### config.mk
export PLATFORM = ihp-sg13g2
export DESIGN_NAME = lfsr_prbs_gen
export DESIGN_NICKNAME = d
export VERILOG_FILES = /design/src/rtl/lfsr_prbs_gen.sv
export SDC_FILE = /design/constraint.sdc
export NUM_CORES = 1
export LEC_CHECK = 0
export BUFFER_PORTS_ARGS = -buffer_cell sg13g2_buf_2
export CAP_MARGIN = 10
export CELL_PAD_IN_SITES_DETAIL_PLACEMENT = 0
export CELL_PAD_IN_SITES_GLOBAL_PLACEMENT = 1
export CORE_MARGIN = 20
export CORE_UTILIZATION = 46
export DETAILED_ROUTE_END_ITERATION = 6
export GPL_ROUTABILITY_DRIVEN = 1
export PLACE_DENSITY_LB_ADDON = 0.1
export SKIP_LAST_GASP = 1
export SYNTH_ARGS = -nofsm -noshare
export SYNTH_HDL_FRONTEND = slang
export SYNTH_SLANG_ARGS = --single-unit
export TNS_END_PERCENT = 30
### constraint.sdc
create_clock -name clk -period 2.8 [get_ports clk]
set_clock_uncertainty 0.15 [all_clocks]
set_input_delay 0.56 -clock clk [delete_from_list [all_inputs] [get_ports clk]]
set_output_delay 0.56 -clock clk [all_outputs]
set_load 0.01 [all_outputs]
### src/rtl/lfsr_prbs_gen.sv
// Fibonacci LFSR pattern source with a valid/ready output.
// Supports free-run and counted-burst modes, runtime seed load, pattern-match pulse and a transfer counter.
module lfsr_prbs_gen #(
    parameter int                 WIDTH = 16,
    parameter logic [WIDTH-1:0]   TAPS  = WIDTH'(16'hD008),
    parameter logic [WIDTH-1:0]   SEED  = {{(WIDTH-1){1'b0}}, 1'b1},
    parameter int                 LEN_W = 16
) (
    input  logic                clk,
    input  logic                rst,
    input  logic                mode,
    input  logic                enable,
    input  logic                start,
    input  logic [LEN_W-1:0]    burst_len,
    input  logic                load,
    input  logic [WIDTH-1:0]    seed_in,
    input  logic                out_ready,
    output logic                out_valid,
    output logic [WIDTH-1:0]    data_out,
    input  logic [WIDTH-1:0]    match_val,
    output logic                match_hit,
    output logic                busy,
    output logic                done,
    output logic [31:0]         xfer_count
);

    // state | meaning
    // IDLE  | free-run operation, or waiting for a burst start
    // RUN   | burst in progress, remain_q words still to transfer
    // DONE  | one-cycle end-of-burst indication
    typedef enum logic [1:0] {IDLE, RUN, DONE} fsm_t;

    fsm_t               fsm_q, fsm_d;
    logic [WIDTH-1:0]   state_q;
    logic [WIDTH-1:0]   state_next;
    logic [WIDTH-1:0]   tapped;
    logic               fb;
    logic [LEN_W-1:0]   remain_q, remain_d;
    logic               valid_d;
    logic               xfer;

    // An all-zero tap field shifts in a 1 so the register can never lock at zero.
    assign tapped     = state_q & TAPS;
    assign fb         = (^tapped) | ~(|tapped);
    assign state_next = {state_q[WIDTH-2:0], fb};

    assign xfer      = out_valid & out_ready;
    assign data_out  = state_q;
    assign busy      = (fsm_q == RUN);
    assign done      = (fsm_q == DONE);

    always_comb begin
        fsm_d    = fsm_q;
        remain_d = remain_q;
        valid_d  = 1'b0;
        case (fsm_q)
            IDLE: begin
                if (mode) begin
                    if (start) begin
                        remain_d = burst_len;
                        if (burst_len != '0) begin
                            fsm_d   = RUN;
                            valid_d = 1'b1;
                        end else begin
                            fsm_d = DONE;
                        end
                    end
                end else begin
                    valid_d = enable;
                end
            end
            RUN: begin
                valid_d = 1'b1;
                if (xfer) begin
                    remain_d = remain_q - 1'b1;
                    if (remain_q == LEN_W'(1)) begin
                        fsm_d   = DONE;
                        valid_d = 1'b0;
                    end
                end
            end
            DONE: begin
                fsm_d   = IDLE;
                valid_d = ~mode & enable;
            end
            default: fsm_d = IDLE;
        endcase
    end

    always_ff @(posedge clk or posedge rst) begin
        if (rst) begin
            state_q    <= SEED;
            fsm_q      <= IDLE;
            remain_q   <= '0;
            out_valid  <= 1'b0;
            match_hit  <= 1'b0;
            xfer_count <= '0;
        end else begin
            fsm_q     <= fsm_d;
            remain_q  <= remain_d;
            out_valid <= valid_d;
            match_hit <= xfer && (state_q == match_val);
            if (xfer) begin
                xfer_count <= xfer_count + 32'd1;
            end
            // A coincident transfer is still counted above, using the pre-load word.
            if (load) begin
                state_q <= (seed_in == '0) ? SEED : seed_in;
            end else if (xfer) begin
                state_q <= state_next;
            end
        end
    end

endmodule

### ihp-sg13g2_excerpts/config.mk
# Some lines of ihp-sg13g2/config.mk
# A value set with ?= is a default, which the design's own settings replace.
export DONT_USE_CELLS += \
sg13g2_lgcp_1 \
sg13g2_sighold \
sg13g2_slgcp_1 \
sg13g2_dfrbp_2
export IO_PLACER_V ?= Metal2
export IO_PLACER_H ?= Metal3
export MIN_ROUTING_LAYER    ?= Metal2
export MAX_ROUTING_LAYER    ?= Metal5
### ihp-sg13g2_excerpts/tech.lef
# Some lines of ihp-sg13g2/lef/sg13g2_tech.lef
LAYER Metal2
  TYPE ROUTING ;
  DIRECTION VERTICAL ;
  PITCH 0.48 ;
  WIDTH 0.20 ;
END Metal2
LAYER Metal3
  TYPE ROUTING ;
  DIRECTION HORIZONTAL ;
  PITCH 0.42 ;
  WIDTH 0.20 ;
END Metal3
LAYER Metal4
  TYPE ROUTING ;
  DIRECTION VERTICAL ;
  PITCH 0.48 ;
  WIDTH 0.20 ;
END Metal4
LAYER Metal5
  TYPE ROUTING ;
  DIRECTION HORIZONTAL ;
  PITCH 0.42 ;
  WIDTH 0.20 ;
END Metal5
# Some lines of ihp-sg13g2/lef/sg13g2_stdcell.lef
SITE CoreSite
  CLASS CORE ;
  SIZE 0.48 BY 3.78 ;
END CoreSite
### ihp-sg13g2_excerpts/setRC.tcl
# Some lines of ihp-sg13g2/setRC.tcl
# Resistance in kohm and capacitance in pF, per um of wire. Final timing uses extracted values instead.
set_layer_rc -layer Metal2 -resistance 2.53519E-03 -capacitance 1.69121E-04
set_layer_rc -layer Metal3 -resistance 1.54329E-03 -capacitance 1.82832E-04
set_layer_rc -layer Metal4 -resistance 6.31424E-04 -capacitance 1.66454E-04
set_layer_rc -layer Metal5 -resistance 6.84051E-04 -capacitance 8.57431E-05
set_wire_rc -signal -resistance 2.07259E-03 -capacitance 1.73072E-04
set_wire_rc -clock -resistance 2.48603E-03 -capacitance 1.44812E-04
### ihp-sg13g2_excerpts/cells.lib
/* Excerpt of the cell library that the flow read, with its values unchanged. Cells: for some kinds
   of gate, the type with the most instances after synthesis of the first run. Some cells of the
   worst setup path after synthesis of the first run are included. Delay tables are given for some
   arcs of that path, cut to the rows and columns near its slews and loads. Where several tables fit
   an arc's edges, the slowest sets its delay; tables that set no delay on this path are left out.
   Further tables are examples, with their first few index points only. Other cells, attributes and
   tables are omitted. */
/* ihp-sg13g2/lib/sg13g2_stdcell_typ_1p20V_25C.lib */
library (sg13g2_stdcell_typ_1p20V_25C) {
  delay_model : table_lookup;
  capacitive_load_unit (1,pf);
  leakage_power_unit : "1pW";
  time_unit : "1ns";
  voltage_unit : "1V";
  nom_temperature : 25;
  nom_voltage : 1.2;
  operating_conditions (sg13g2_stdcell_typ_1p20V_25C) {
    process : 1;
    temperature : 25;
    voltage : 1.2;
  }
  lu_table_template (TIMING_DELAY_7x7ds1) {
    variable_1 : input_net_transition;
    variable_2 : total_output_net_capacitance;
  }
  power_lut_template (passive_POWER_7x1ds1) {
    variable_1 : input_transition_time;
  }
  cell (sg13g2_buf_8) {
    area : 23.5872;
    pin (X) {
      direction : "output";
      function : "A";
      max_capacitance : 2.4;
      timing () {
        related_pin : "A";
        timing_sense : positive_unate;
        timing_type : combinational;
        cell_rise (TIMING_DELAY_7x7ds1) {
          index_1 ("0.0966, 0.174");
          index_2 ("0.001, 0.1872");
          values ( \
            "0.0936785, 0.167695", \
            "0.118276, 0.194256" \
          );
        }
      }
    }
    pin (A) {
      direction : "input";
      capacitance : 0.00856578;
      rise_capacitance : 0.00870885;
      fall_capacitance : 0.00842272;
    }
  }
  cell (sg13g2_dfrbpq_1) {
    area : 48.9888;
    cell_leakage_power : 510.516;
    pin (Q) {
      direction : "output";
      function : "IQ";
      max_capacitance : 0.3;
    }
    pin (CLK) {
      direction : "input";
      capacitance : 0.00276968;
      rise_capacitance : 0.00296935;
      fall_capacitance : 0.00253673;
      internal_power () {
        rise_power (passive_POWER_7x1ds1) {
          index_1 ("0.0186, 0.0966");
          values ( \
            "0.0110468, 0.0106605" \
          );
        }
      }
    }
    pin (D) {
      direction : "input";
      capacitance : 0.00141962;
      rise_capacitance : 0.00140953;
      fall_capacitance : 0.00142972;
    }
    pin (RESET_B) {
      direction : "input";
      capacitance : 0.00508666;
      rise_capacitance : 0.00509659;
      fall_capacitance : 0.00507838;
    }
    ff (IQ,IQN) {
      clear : "RESET_B'";
      clocked_on : "CLK";
      next_state : "D";
    }
  }
  cell (sg13g2_mux2_1) {
    area : 18.144;
    cell_leakage_power : 246.339;
    pin (X) {
      direction : "output";
      function : "(!S*A0)+(S*A1)";
      max_capacitance : 0.3;
    }
    pin (A0) {
      direction : "input";
      capacitance : 0.00278055;
      rise_capacitance : 0.00282301;
      fall_capacitance : 0.00273808;
    }
    pin (A1) {
      direction : "input";
      capacitance : 0.00288461;
      rise_capacitance : 0.0029269;
      fall_capacitance : 0.00284232;
    }
    pin (S) {
      direction : "input";
      capacitance : 0.00505031;
      rise_capacitance : 0.00509659;
      fall_capacitance : 0.00500403;
    }
  }
  cell (sg13g2_nand2_1) {
    area : 7.2576;
    cell_leakage_power : 81.2456;
    pin (Y) {
      direction : "output";
      function : "!(A*B)";
      max_capacitance : 0.3;
    }
    pin (A) {
      direction : "input";
      capacitance : 0.00288593;
      rise_capacitance : 0.00292764;
      fall_capacitance : 0.00284422;
    }
    pin (B) {
      direction : "input";
      capacitance : 0.00297812;
      rise_capacitance : 0.00309603;
      fall_capacitance : 0.0028602;
    }
  }
  cell (sg13g2_nand3_1) {
    area : 9.072;
    pin (Y) {
      direction : "output";
      function : "!(A*B*C)";
      max_capacitance : 0.3;
      timing () {
        related_pin : "C";
        timing_sense : negative_unate;
        timing_type : combinational;
        cell_fall (TIMING_DELAY_7x7ds1) {
          index_1 ("0.0186, 0.0966");
          index_2 ("0.001, 0.0234");
          values ( \
            "0.0571511, 0.192513", \
            "0.0828929, 0.223763" \
          );
        }
      }
    }
    pin (A) {
      direction : "input";
      capacitance : 0.00287977;
      rise_capacitance : 0.00291574;
      fall_capacitance : 0.0028438;
    }
    pin (B) {
      direction : "input";
      capacitance : 0.00300949;
      rise_capacitance : 0.00311491;
      fall_capacitance : 0.00290407;
    }
    pin (C) {
      direction : "input";
      capacitance : 0.00297917;
      rise_capacitance : 0.00310025;
      fall_capacitance : 0.00285809;
    }
  }
  cell (sg13g2_nor2_1) {
    area : 7.2576;
    cell_leakage_power : 82.9235;
    pin (Y) {
      direction : "output";
      function : "!(A+B)";
      max_capacitance : 0.3;
    }
    pin (A) {
      direction : "input";
      capacitance : 0.00304068;
      rise_capacitance : 0.00301218;
      fall_capacitance : 0.00306918;
    }
    pin (B) {
      direction : "input";
      capacitance : 0.00291906;
      rise_capacitance : 0.00299277;
      fall_capacitance : 0.00284534;
    }
  }
  cell (sg13g2_nor4_2) {
    area : 21.7728;
    pin (Y) {
      direction : "output";
      function : "!(A+B+C+D)";
      max_capacitance : 0.6;
      timing () {
        related_pin : "A";
        timing_sense : negative_unate;
        timing_type : combinational;
        cell_rise (TIMING_DELAY_7x7ds1) {
          index_1 ("0.0186, 0.0966, 0.174");
          index_2 ("0.001, 0.0468");
          values ( \
            "0.111204, 0.386114", \
            "0.13666, 0.41212", \
            "0.153314, 0.431654" \
          );
        }
      }
    }
    pin (A) {
      direction : "input";
      capacitance : 0.00575888;
      rise_capacitance : 0.00569235;
      fall_capacitance : 0.0058254;
    }
    pin (B) {
      direction : "input";
      capacitance : 0.00571716;
      rise_capacitance : 0.00569981;
      fall_capacitance : 0.0057345;
    }
    pin (C) {
      direction : "input";
      capacitance : 0.00567206;
      rise_capacitance : 0.00570015;
      fall_capacitance : 0.00564397;
    }
    pin (D) {
      direction : "input";
      capacitance : 0.00553397;
      rise_capacitance : 0.00571868;
      fall_capacitance : 0.00534926;
    }
  }
  cell (sg13g2_xnor2_1) {
    area : 14.5152;
    cell_leakage_power : 194.767;
    pin (Y) {
      direction : "output";
      function : "!(A^B)";
      max_capacitance : 0.3;
      timing () {
        related_pin : "B";
        timing_sense : positive_unate;
        timing_type : combinational;
        when : "A";
        cell_fall (TIMING_DELAY_7x7ds1) {
          index_1 ("0.0186, 0.0966");
          index_2 ("0.001, 0.0234");
          values ( \
            "0.0719399, 0.16319", \
            "0.103958, 0.197621" \
          );
        }
      }
    }
    pin (A) {
      direction : "input";
      capacitance : 0.00562179;
      rise_capacitance : 0.00565498;
      fall_capacitance : 0.0055886;
    }
    pin (B) {
      direction : "input";
      capacitance : 0.00508831;
      rise_capacitance : 0.00510961;
      fall_capacitance : 0.00506701;
    }
  }
}
**Cells and area after synthesis of the first run, for the excerpt's cell types**

Cells by type:

| cell | count | area (um2) |
|---|---|---|
| dfrbpq_1 | 68 | 3331.2 |
| xnor2_1 | 30 | 435.5 |
| nand2_1 | 30 | 217.7 |
| mux2_1 | 26 | 471.7 |
| nand3_1 | 23 | 208.7 |
| nor2_1 | 21 | 152.4 |
| nor4_2 | 5 | 108.9 |
| buf_8 | 1 | 23.6 |
| types not in the excerpt (25) | 186 | 1992.0 |
| total | 390 | 6941.7 |

**Cell delays on the worst setup path before layout of the first run**

Ideal clock, no wire load.

- Path type: input -> register
- Arrival at the input port: 0.5600 ns

Arc by arc:

| cell | timing arc | transitions | input transition (ns) | fanout | load capacitance (pF) | cell delay (ns) |
|---|---|---|---|---|---|---|
| nand4_1 | D->Y | rise->fall | 0.0000 | 1 | 0.0022 | 0.0866 |
| buf_1 | A->X | fall->fall | 0.0765 | 5 | 0.0196 | 0.1237 |
| nor4_2 | A->Y | fall->rise | 0.0693 | 1 | 0.0087 | 0.1741 |
| buf_8 | A->X | rise->rise | 0.1452 | 9 | 0.0422 | 0.1258 |
| buf_16 | A->X | rise->rise | 0.0396 | 10 | 0.0331 | 0.0725 |
| nand3_1 | C->Y | rise->fall | 0.0232 | 1 | 0.0051 | 0.0833 |
| xnor2_1 | B->Y | fall->fall | 0.0838 | 1 | 0.0014 | 0.1005 |

- Arrival time: 1.3265 ns
- Data required time: 2.5260 ns
- Slack: 1.1995 ns

==> results of run 1 <==
==> metal layers <==
metal | vias to the layer above | routed length (microns) | part of all wire (%)
Metal5 | - | 0 | 0
Metal4 | 0 | 218 | 1.5
Metal3 | 41 | 6535 | 45
Metal2 | 1432 | 7837 | 54
Metal1 | 1699 | - | -
==> sequential cells by signal (all words and copies together) (netlist names) <==
name and flops:
xfer_count 32, data_out 16, remain_q 16, fsm_q 2, match_hit 1, out_valid 1
==> stage by stage <==
step / hold WS (ns) / power (mW) / std cells
3_5_place_dp: 0.1299 / 2.128 / 496
5_1_grt: 0.1543 / 2.955 / 525
4_1_cts: 0.1390 / 2.853 / 525
2_1_floorplan: 0.1193 / 1.974 / 390
3_3_place_gp: 0.1194 / 2.118 / 496
6_report: 0.1339 / 2.831 / 525
==> path summary, 6_finish.rpt <==
kind	start	to	slack [ns]	depth (start not counted)
min in group asynchronous	rst	remain_q[5]	0.44	2
setup reg to reg	out_valid	xfer_count[13]	1.05	5
setup / recovery	out_ready	xfer_count[13]	1.0	6
hold / removal	xfer_count[31]	xfer_count[31]	0.13	1
hold reg to reg	xfer_count[31]	xfer_count[31]	0.13	1
max in group asynchronous	rst	data_out[6]	1.54	4
==> power by group through the flow <==
stage | Combinational (mW) | Sequential [mW] | Clock (mW)
after global placement | 0.460 | 1.66 | 0
after CTS | 0.470 | 1.65 | 0.735
after floorplan | 0.353 | 1.62 | 0
after global routing | 0.516 | 1.67 | 0.774
final | 0.464 | 1.65 | 0.721
after detailed placement | 0.467 | 1.66 | 0
==> synthesized netlist by cell type (all sizes together) <==
cell and count:
nand2b 4, a22oi 5, nand2 30, inv 15
xnor2 30, nor4 22, a21oi 12, nor2b 1
a21o 11, o21ai 19, nand4 23, and3 2
mux2 26, nand3b 3, or4 5, buf 25
nor3 12, nand3 23, or3 1, nor2 21
xor2 20, a221oi 1, or2 3, dfrbpq 68
and4 2, and2 6
==> kinds of logic (layout without fill, tap and decap cells) <==
logic type      after synthesis  after routing  synth area share (%)
compound gates               48             48                 7.133
xor+xnor                     50             50                 10.46
simple gates                158            158                 22.35
buf+inv                      40            175                 5.280
mux                          26             26                 6.796
flops                        68             68                 47.99
==> area by class of cell <==
| type | instances | area [sq um] | area share, % |
|---|---|---|---|
| clock buffer | 17 | 391.9 | 4.746 |
| clock inverter | 12 | 65.32 | 0.7910 |
| inverter | 15 | 81.65 | 0.9888 |
| multi-input combinational | 282 | 3244 | 39.29 |
| sequential | 68 | 3331 | 40.34 |
| timing repair buffer | 131 | 1143 | 13.84 |
==> placed cells by master, fill, tap and decap left out, types with 16 or more instances in the layout <==
cell | synthesis | layout
nand2_1 | 30 | 30
nor2_1 | 21 | 21
inv_1 | 15 | 27
buf_8 | 1 | 16
nand3_1 | 23 | 23
nand4_1 | 23 | 23
nor4_1 | 17 | 17
mux2_1 | 26 | 26
xor2_1 | 20 | 20
xnor2_1 | 30 | 30
o21ai_1 | 19 | 19
buf_1 | 8 | 25
dfrbpq_1 | 68 | 68
buf_2 | 11 | 106
==> results.cfg, run 1 <==
[yosys]
synth_top_area_cell = dfrbpq_1
avgSynthCellArea_sq_um = 17.80
ys_types = 33
synth_warnings = 1
ys_seq_area_share_pct = 47.99
ys_seq_elements = 68
synth_top_cell_area_share_pct = 47.99
synth_nets = 445
synth_cells = 390
ys_top_cells_by_area = dfrbpq_1, mux2_1, xnor2_1, xor2_1, nand4_1
syn-cell-area_sq_um = 6942

[clocking]
insertion_delay_ns = 0.33
cts_resized = 0
tritoncts = done
h-tree-depth = 4
cts_hold_buf = 0
cts-root-buf = buf_4
cts_buffer_depth = 2
path_clk_slew_ns = 0.03
cts-buffers-inserted = 17
cts_setup_buffers = 0
clock_sinks = 68

[setup_path]
slowest_stage = nor4_2
arrival_ns = 1.87
path_cells = buf_2 -> nand4_1 -> nor4_2 -> buf_1 -> nand4_1 -> xnor2_1
cpPeakStageDelay_ns = 0.40
worstPathMaxFanout = 8
crit_family = simple AND/OR/NAND/NOR gates
cp-start-kind = input port
required_ns = 2.87
cpMostUsedCell = nand4_1
crit_buf_inv = 2
critical_path_class = input port to register
end_kind = register

[final_layout]
final_core_util_pct = 57.57
drive_gt1_share_pct = 24.95
fin_nets = 570
fillCellCount = 809
area_growth_pct = 18.95
final_area_sq_um = 8257
diodes = 0

[grt]
gr-max-usage-layer = Metal2
metal2_usage_pct = 19.07
grt.overflow.total = 0
grt_pass1_wl_microns = 22690
grt_max_degree = 17
grt_util_metal3_pct = 12.03
antenna_found_initial = 0
grtUsageTotal_pct = 7.571
first_global_vias = 3376
grt_use_metal4_pct = 0

[detailed_routing]
totalWireLength_microns = 14590
antenna_left = 0
drt_first_pass_iters = 4
wl_per_cell_microns = 27.79
post-route-drc-count = 0
vias = 3172
first_iter_violations = 144
avgViaCountPerCell = 6.042

[power_and_ir_drop]
seqPwrFrac_pct = 58.1
ir_worst_vdd_mv = 8.498
p_int_mw = 2.186
p_leak_nw = 421.4
p_per_area_nw_per_um2 = 342.8
swShare_pct = 22.77
netSwitchingPower_mw = 0.6447
power_frac_comb_pct = 16.4
power_frac_clock_pct = 25.5

[floorplanning]
die-area_sq_um = 26520
ioPinCount = 107
die_y_microns = 162.8
start_util_pct = 48.40
die-width_microns = 162.8
tap_cells = 0
coreArea_sq_um = 14340
num_rows = 31

[sta]
fin_ws_ns = 0.9977
rsz0062_at_grt = false
setup_viol = 0
slew_headroom_pct = 85.36
max_freq_ghz = 0.5548
setup_tns_ns = 0
period_needed_ns = 1.802
drv_fanout = 1
worstMarginPinSlew_ns = 0.3671
period_share_pct = 64.37
slew_viol_final = 0
final_hold_viol_count = 0

[placed_design]
place_area_sq_um = 7800
dp_hpwl_microns = 11620
pre_cts_ws_ns = 0.6697
gp_congestion = 0.5161
port_buffers = 106

[outcome]
outcome = finished, violations left
violations = max-fanout violations

[flow_run]
max_cap_violations = 0

[hold_path]
min_path_type = register to register
No activity file was read; power rests on OpenSTA's default activity.
==> run 2, diff against run 1 <==
Settings changed: ABC_AREA set to 1, CORE_UTILIZATION 46 to 37.
Clock period 2.8 ns to 1.55 ns, I/O delays scaled along.
==> results.cfg, run 2 <==
[floorplanning]
coreArea_sq_um = 16110
die_y_microns = 169.6
start_util_pct = 38.57
die-width_microns = 169.6
tap_cells = 0
ioPinCount = 107
die-area_sq_um = 28760
num_rows = 33

[detailed_routing]
vias = 3211
dr_wl_metal3_microns = 6433
post-route-drc-count = 0
antenna_left = 0
metal2Wirelength_microns = 7896
drt_first_pass_iters = 4
totalWireLength_microns = 14420
metal4_length_microns = 94
avgViaCountPerCell = 5.406
first_iter_violations = 132
wl_per_cell_microns = 24.28

[yosys]
synth_top_area_cell = dfrbpq_1
ys_types = 26
yosysMostFrequentCell = dfrbpq_1
avgSynthCellArea_sq_um = 15.81
ys_top_cells_by_area = dfrbpq_1, o21ai_1, inv_1, nor2_1, xnor2_1
ys_seq_elements = 68
ys_seq_area_share_pct = 53.63
synth_warnings = 1
synth_commonest_cells = dfrbpq_1, inv_1, o21ai_1, nor2_1, nand2_1
synth_cells = 393
synth_ff_type = dfrbpq_1
synth_top_cell_area_share_pct = 53.63
syn-cell-area_sq_um = 6213
synth_nets = 448

[outcome]
violations = max-fanout violations
outcome = finished, violations left

[clocking]
cts_buffer_depth = 2
cts-buffers-inserted = 17
insertion_delay_ns = 0.33
clock_sinks = 68
tritoncts = done
path_clk_slew_ns = 0.03
cts-root-buf = buf_4
h-tree-depth = 4

[setup_path]
arrival_ns = 1.07
worstPathMaxFanout = 8
required_ns = 1.09
ff2ff_path_depth = 10
reg2reg_setup_slack_ns = 0.03
end_kind = output port
r2r-end = xfer_count[30]
critical_path_class = register to output port
cp-start-kind = register
rr_startpoint = xfer_count[2]

[flow_run]
max_cap_violations = 0

[final_layout]
largest-register = xfer_count
fin_cells = 594
layout_common_cells = buf_2, inv_1, dfrbpq_1
final_area_sq_um = 8194
area_growth_pct = 31.89
drive_gt1_share_pct = 24.07
diodes = 0
fin_nets = 639
final_common_cell = buf_2
fillCellCount = 963
largest_register_ffs = 32

[grt]
grtUsageTotal_pct = 6.940
grt_pass1_wl_microns = 22270
grt.overflow.total = 0
first_global_vias = 3441
grt_max_degree = 17
antenna_found_initial = 0

[sta]
period_needed_ns = 1.525
hold_ws_ns = 0.03486
max_freq_ghz = 0.6556
fin_ws_ns = 0.02474
setup_viol = 0
period_share_pct = 98.40
rsz0062_at_grt = true
drv_fanout = 1
worstMarginPinSlew_ns = 0.2576
final_hold_viol_count = 0
slew_viol_final = 0
slew_headroom_pct = 89.73

[hold_path]
holdPathEnd = fsm_q[1]
worstHoldStart = start
min_path_type = input port to register
whs_path_depth = 3

[power_and_ir_drop]
p_per_area_nw_per_um2 = 697.0
p_leak_nw = 536.0
ir_worst_vdd_mv = 16.04
total_power_mw = 5.711

[placed_design]
dp_hpwl_microns = 11850
place_area_sq_um = 7642
pre_cts_ws_ns = -0.08734
port_buffers = 106
dp.cells = 557
gp_congestion = 0.5359
## run 2: cells by family (layout without fill, tap and decap cells)
logic type	count (synthesis)	in the layout	synth area share, %
simple gates	130	130	18.26
compound gates	98	98	15.09
flops	68	68	53.63
buf+inv	68	269	6.251
xor+xnor	29	29	6.777
## run 2: worst max-delay path, stage by stage, from the launching register on
cell      delay [ns]
dfrbpq_1        0.21
inv_1           0.07
nor2_2          0.09
buf_2           0.13
buf_2           0.13
buf_2           0.11
## run 2: power breakdown
group	total (mW)	switching (mW)	internal (mW)
logic	1.32	0.769	0.547
clock network	1.31	0.505	0.800
registers	3.09	0.183	2.91
## run 2: how the worst max path moves through the flow
stage               slack, ns     startpoint             end  depth (start not counted)
global placement        -0.05      out_ready  xfer_count[30]                         11
detailed placement      -0.09      out_ready  xfer_count[30]                         11
global route            -0.19  xfer_count[3]  xfer_count[30]                         10
floorplan               -0.22      out_ready  xfer_count[28]                          8
CTS                     -0.01  xfer_count[2]  xfer_count[30]                         10
finish                   0.02       fsm_q[0]            busy                          5
## run 2: what timing repair did
action,CTS,global route
setup endpoints to repair,4,20
hold buffers,0,1
pin swaps,1,0
endpoints found under the hold margin,0,1
setup buffers,1,6
resized for setup,4,2
## run 2: layout make-up
type / instances / area [sq um] / area share (%)
clock buffer: 17 / 391.9 / 4.783
clock inverter: 12 / 65.32 / 0.7972
inverter: 60 / 332.0 / 4.052
multi-input combinational: 257 / 2517 / 30.71
sequential: 68 / 3331 / 40.66
timing repair buffer: 180 / 1557 / 19.00
## run 2: metrics by stage
| stage | utilization, % | TNS (ns) |
|---|---|---|
| floorplan | - | -1.123 |
| CTS | 50.44 | -0.01771 |
| finish | 50.87 | 0 |
| detailed placement | 47.45 | -0.2761 |
| global placement | 47.45 | -0.1572 |
| global route | 50.87 | -2.143 |
## run 2: routing by layer
layer | vias to the layer above | share of wire [%] | track usage (%)
Metal3 | 29 | 45 | 11.39
Metal1 | 1775 | - | -
Metal5 | - | 0 | 0
Metal2 | 1407 | 55 | 17.02
Metal4 | 0 | 0.65 | 0
==> run 3, diff against run 2 <==
Settings changed: BUFFER_PORTS_ARGS -buffer_cell sg13g2_buf_2 to not set, CORE_UTILIZATION 37 to 43, DONT_BUFFER_PORTS set to 1.
==> results.cfg, run 3 (synthesis gave the netlist of run 2 again) <==
[sta]
slew_headroom_pct = 88.93
hold_ws_ns = -0.0008201
drv_fanout = 1
setup_viol = 3
period_needed_ns = 1.558
worstMarginPinSlew_ns = 0.2776
max_freq_ghz = 0.6418
period_share_pct = 100.5
final_hold_viol_count = 1
fin_ws_ns = -0.008109
rsz0062_at_grt = true
slew_viol_final = 0

[floorplanning]
coreArea_sq_um = 14060
die-width_microns = 160.2
die_y_microns = 160.2
ioPinCount = 107
die-area_sq_um = 25660
start_util_pct = 44.18
num_rows = 31
tap_cells = 0

[power_and_ir_drop]
p_leak_nw = 428.8
ir_worst_vdd_mv = 12.54
swShare_pct = 25.29
total_power_mw = 5.624
netSwitchingPower_mw = 1.422
seqPwrFrac_pct = 55.5
p_int_mw = 4.201
p_per_area_nw_per_um2 = 711.4
power_frac_clock_pct = 23.2
power_frac_comb_pct = 21.3

[placed_design]
dp_hpwl_microns = 10780
dp.cells = 445
port_buffers = 0
gp_congestion = 0.5505
pre_cts_ws_ns = -0.02742

[grt]
antenna_found_initial = 0
gr-max-usage-layer = Metal2
grt_pass1_wl_microns = 22210
grt_use_metal4_pct = 0
grtUsageTotal_pct = 7.753
first_global_vias = 3237
grt_util_metal3_pct = 12.00
grt.overflow.total = 0
grt_max_degree = 20
metal2_usage_pct = 19.96

[final_layout]
regArea_sq_um = 3331
fillCellCount = 787
largest-register = xfer_count
fin_nets = 567
largest_register_ffs = 32
drive_gt1_share_pct = 7.663
layout_common_cells = inv_1, dfrbpq_1, buf_1
area_growth_pct = 27.25
diodes = 0
final_common_cell = inv_1
fin_cells = 522
multi_input_area_sq_um = 2533

[outcome]
violations = negative hold slack, max-fanout violations, negative setup slack
outcome = finished, violations left

[setup_path]
rr_startpoint = xfer_count[3]
end_kind = register
cp-start-kind = register
critical_path_class = register to register
worstPathMaxFanout = 7
path_cells = nand3_1 -> nor2_2 -> nand4_1 -> nor3_2 -> nand4_1 -> nor3_2 -> buf_8 -> nand3_1 -> nor2b_1
crit_start = xfer_count[3]
arrival_ns = 1.63
slowest_stage = nand4_1
required_ns = 1.62
cpPeakStageDelay_ns = 0.19

[clocking]
h-tree-depth = 4
cts_setup_buffers = 0
tritoncts = done
insertion_delay_ns = 0.33
cts-buffers-inserted = 17
cts-root-buf = buf_4
clock_sinks = 68
path_clk_slew_ns = 0.03
cts_buffer_depth = 2

[detailed_routing]
wl_per_cell_microns = 27.38
post-route-drc-count = 0
vias = 3152
avgViaCountPerCell = 6.038
totalWireLength_microns = 14290
antenna_left = 0
first_iter_violations = 137
drt_first_pass_iters = 4

[hold_path]
min_path_type = input port to register
worstHoldStart = load

[flow_run]
max_cap_violations = 0
run 3: metrics by stage:
stage / util (%) / area (sq um) / hold WS [ns] / setup TNS (ns)
detailed placement: 47.06 / 6617 / 0.1460 / -0.05734
finish: 56.22 / 7905 / -0.0008201 / -0.02236
global route: 56.22 / 7905 / 0.003809 / -1.426
CTS: 55.65 / 7826 / 0.003631 / -0.1032
global placement: 47.06 / 6617 / 0.1489 / 0
floorplan: - / 6214 / 0.1264 / -1.123
run 3: worst paths after layout:
kind                                        to  slack [ns]  cells past startpoint
worst max-delay path            xfer_count[28]      -0.008                      9
worst min-delay path               data_out[2]     -0.0008                      2
worst max register to register  xfer_count[28]      -0.008                      9
worst min register to register    remain_q[15]        0.16                      2
max in group asynchronous          data_out[4]        0.82                      3
min in group asynchronous         data_out[15]        0.15                      2
run 3: area by class of cell:
| type | count | area share, % |
|---|---|---|
| Clock inverter | 12 | 0.8263 |
| Sequential cell | 68 | 42.14 |
| Inverter | 60 | 4.200 |
| Timing Repair Buffer | 108 | 15.84 |
| Clock buffer | 17 | 4.958 |
| Multi-Input combinational cell | 257 | 32.04 |
run 3: what timing repair did:
| item | CTS | global route |
|---|---|---|
| cloned | 0 | 0 |
| pin swaps | 0 | 1 |
| hold buffers | 46 | 2 |
| endpoints found under the setup margin | 5 | 31 |
| resized for setup | 0 | 10 |
| endpoints found under the hold margin | 28 | 3 |
run 3: power by group through the flow:
stage | Sequential, mW | Combinational [mW] | Clock, mW
after floorplan | 3.12 | 0.731 | 0
after global placement | 3.14 | 1.07 | 0
after detailed placement | 3.15 | 1.07 | 0
after CTS | 3.12 | 1.18 | 1.33
after global routing | 3.16 | 1.35 | 1.42
final | 3.12 | 1.20 | 1.31
run 3: critical path: cells and delay by family, from the launching register on:
family | cells | cell delay, ns
flip-flops | 1 | 0.18
buffers and inverters | 1 | 0.11
AND/OR/NAND/NOR | 8 | 0.99
run 3: metal layers:
metal	routed length [microns]	vias to the layer above
Metal2	7666	1445
Metal5	7	-
Metal1	-	1633
Metal4	387	2
Metal3	6231	72
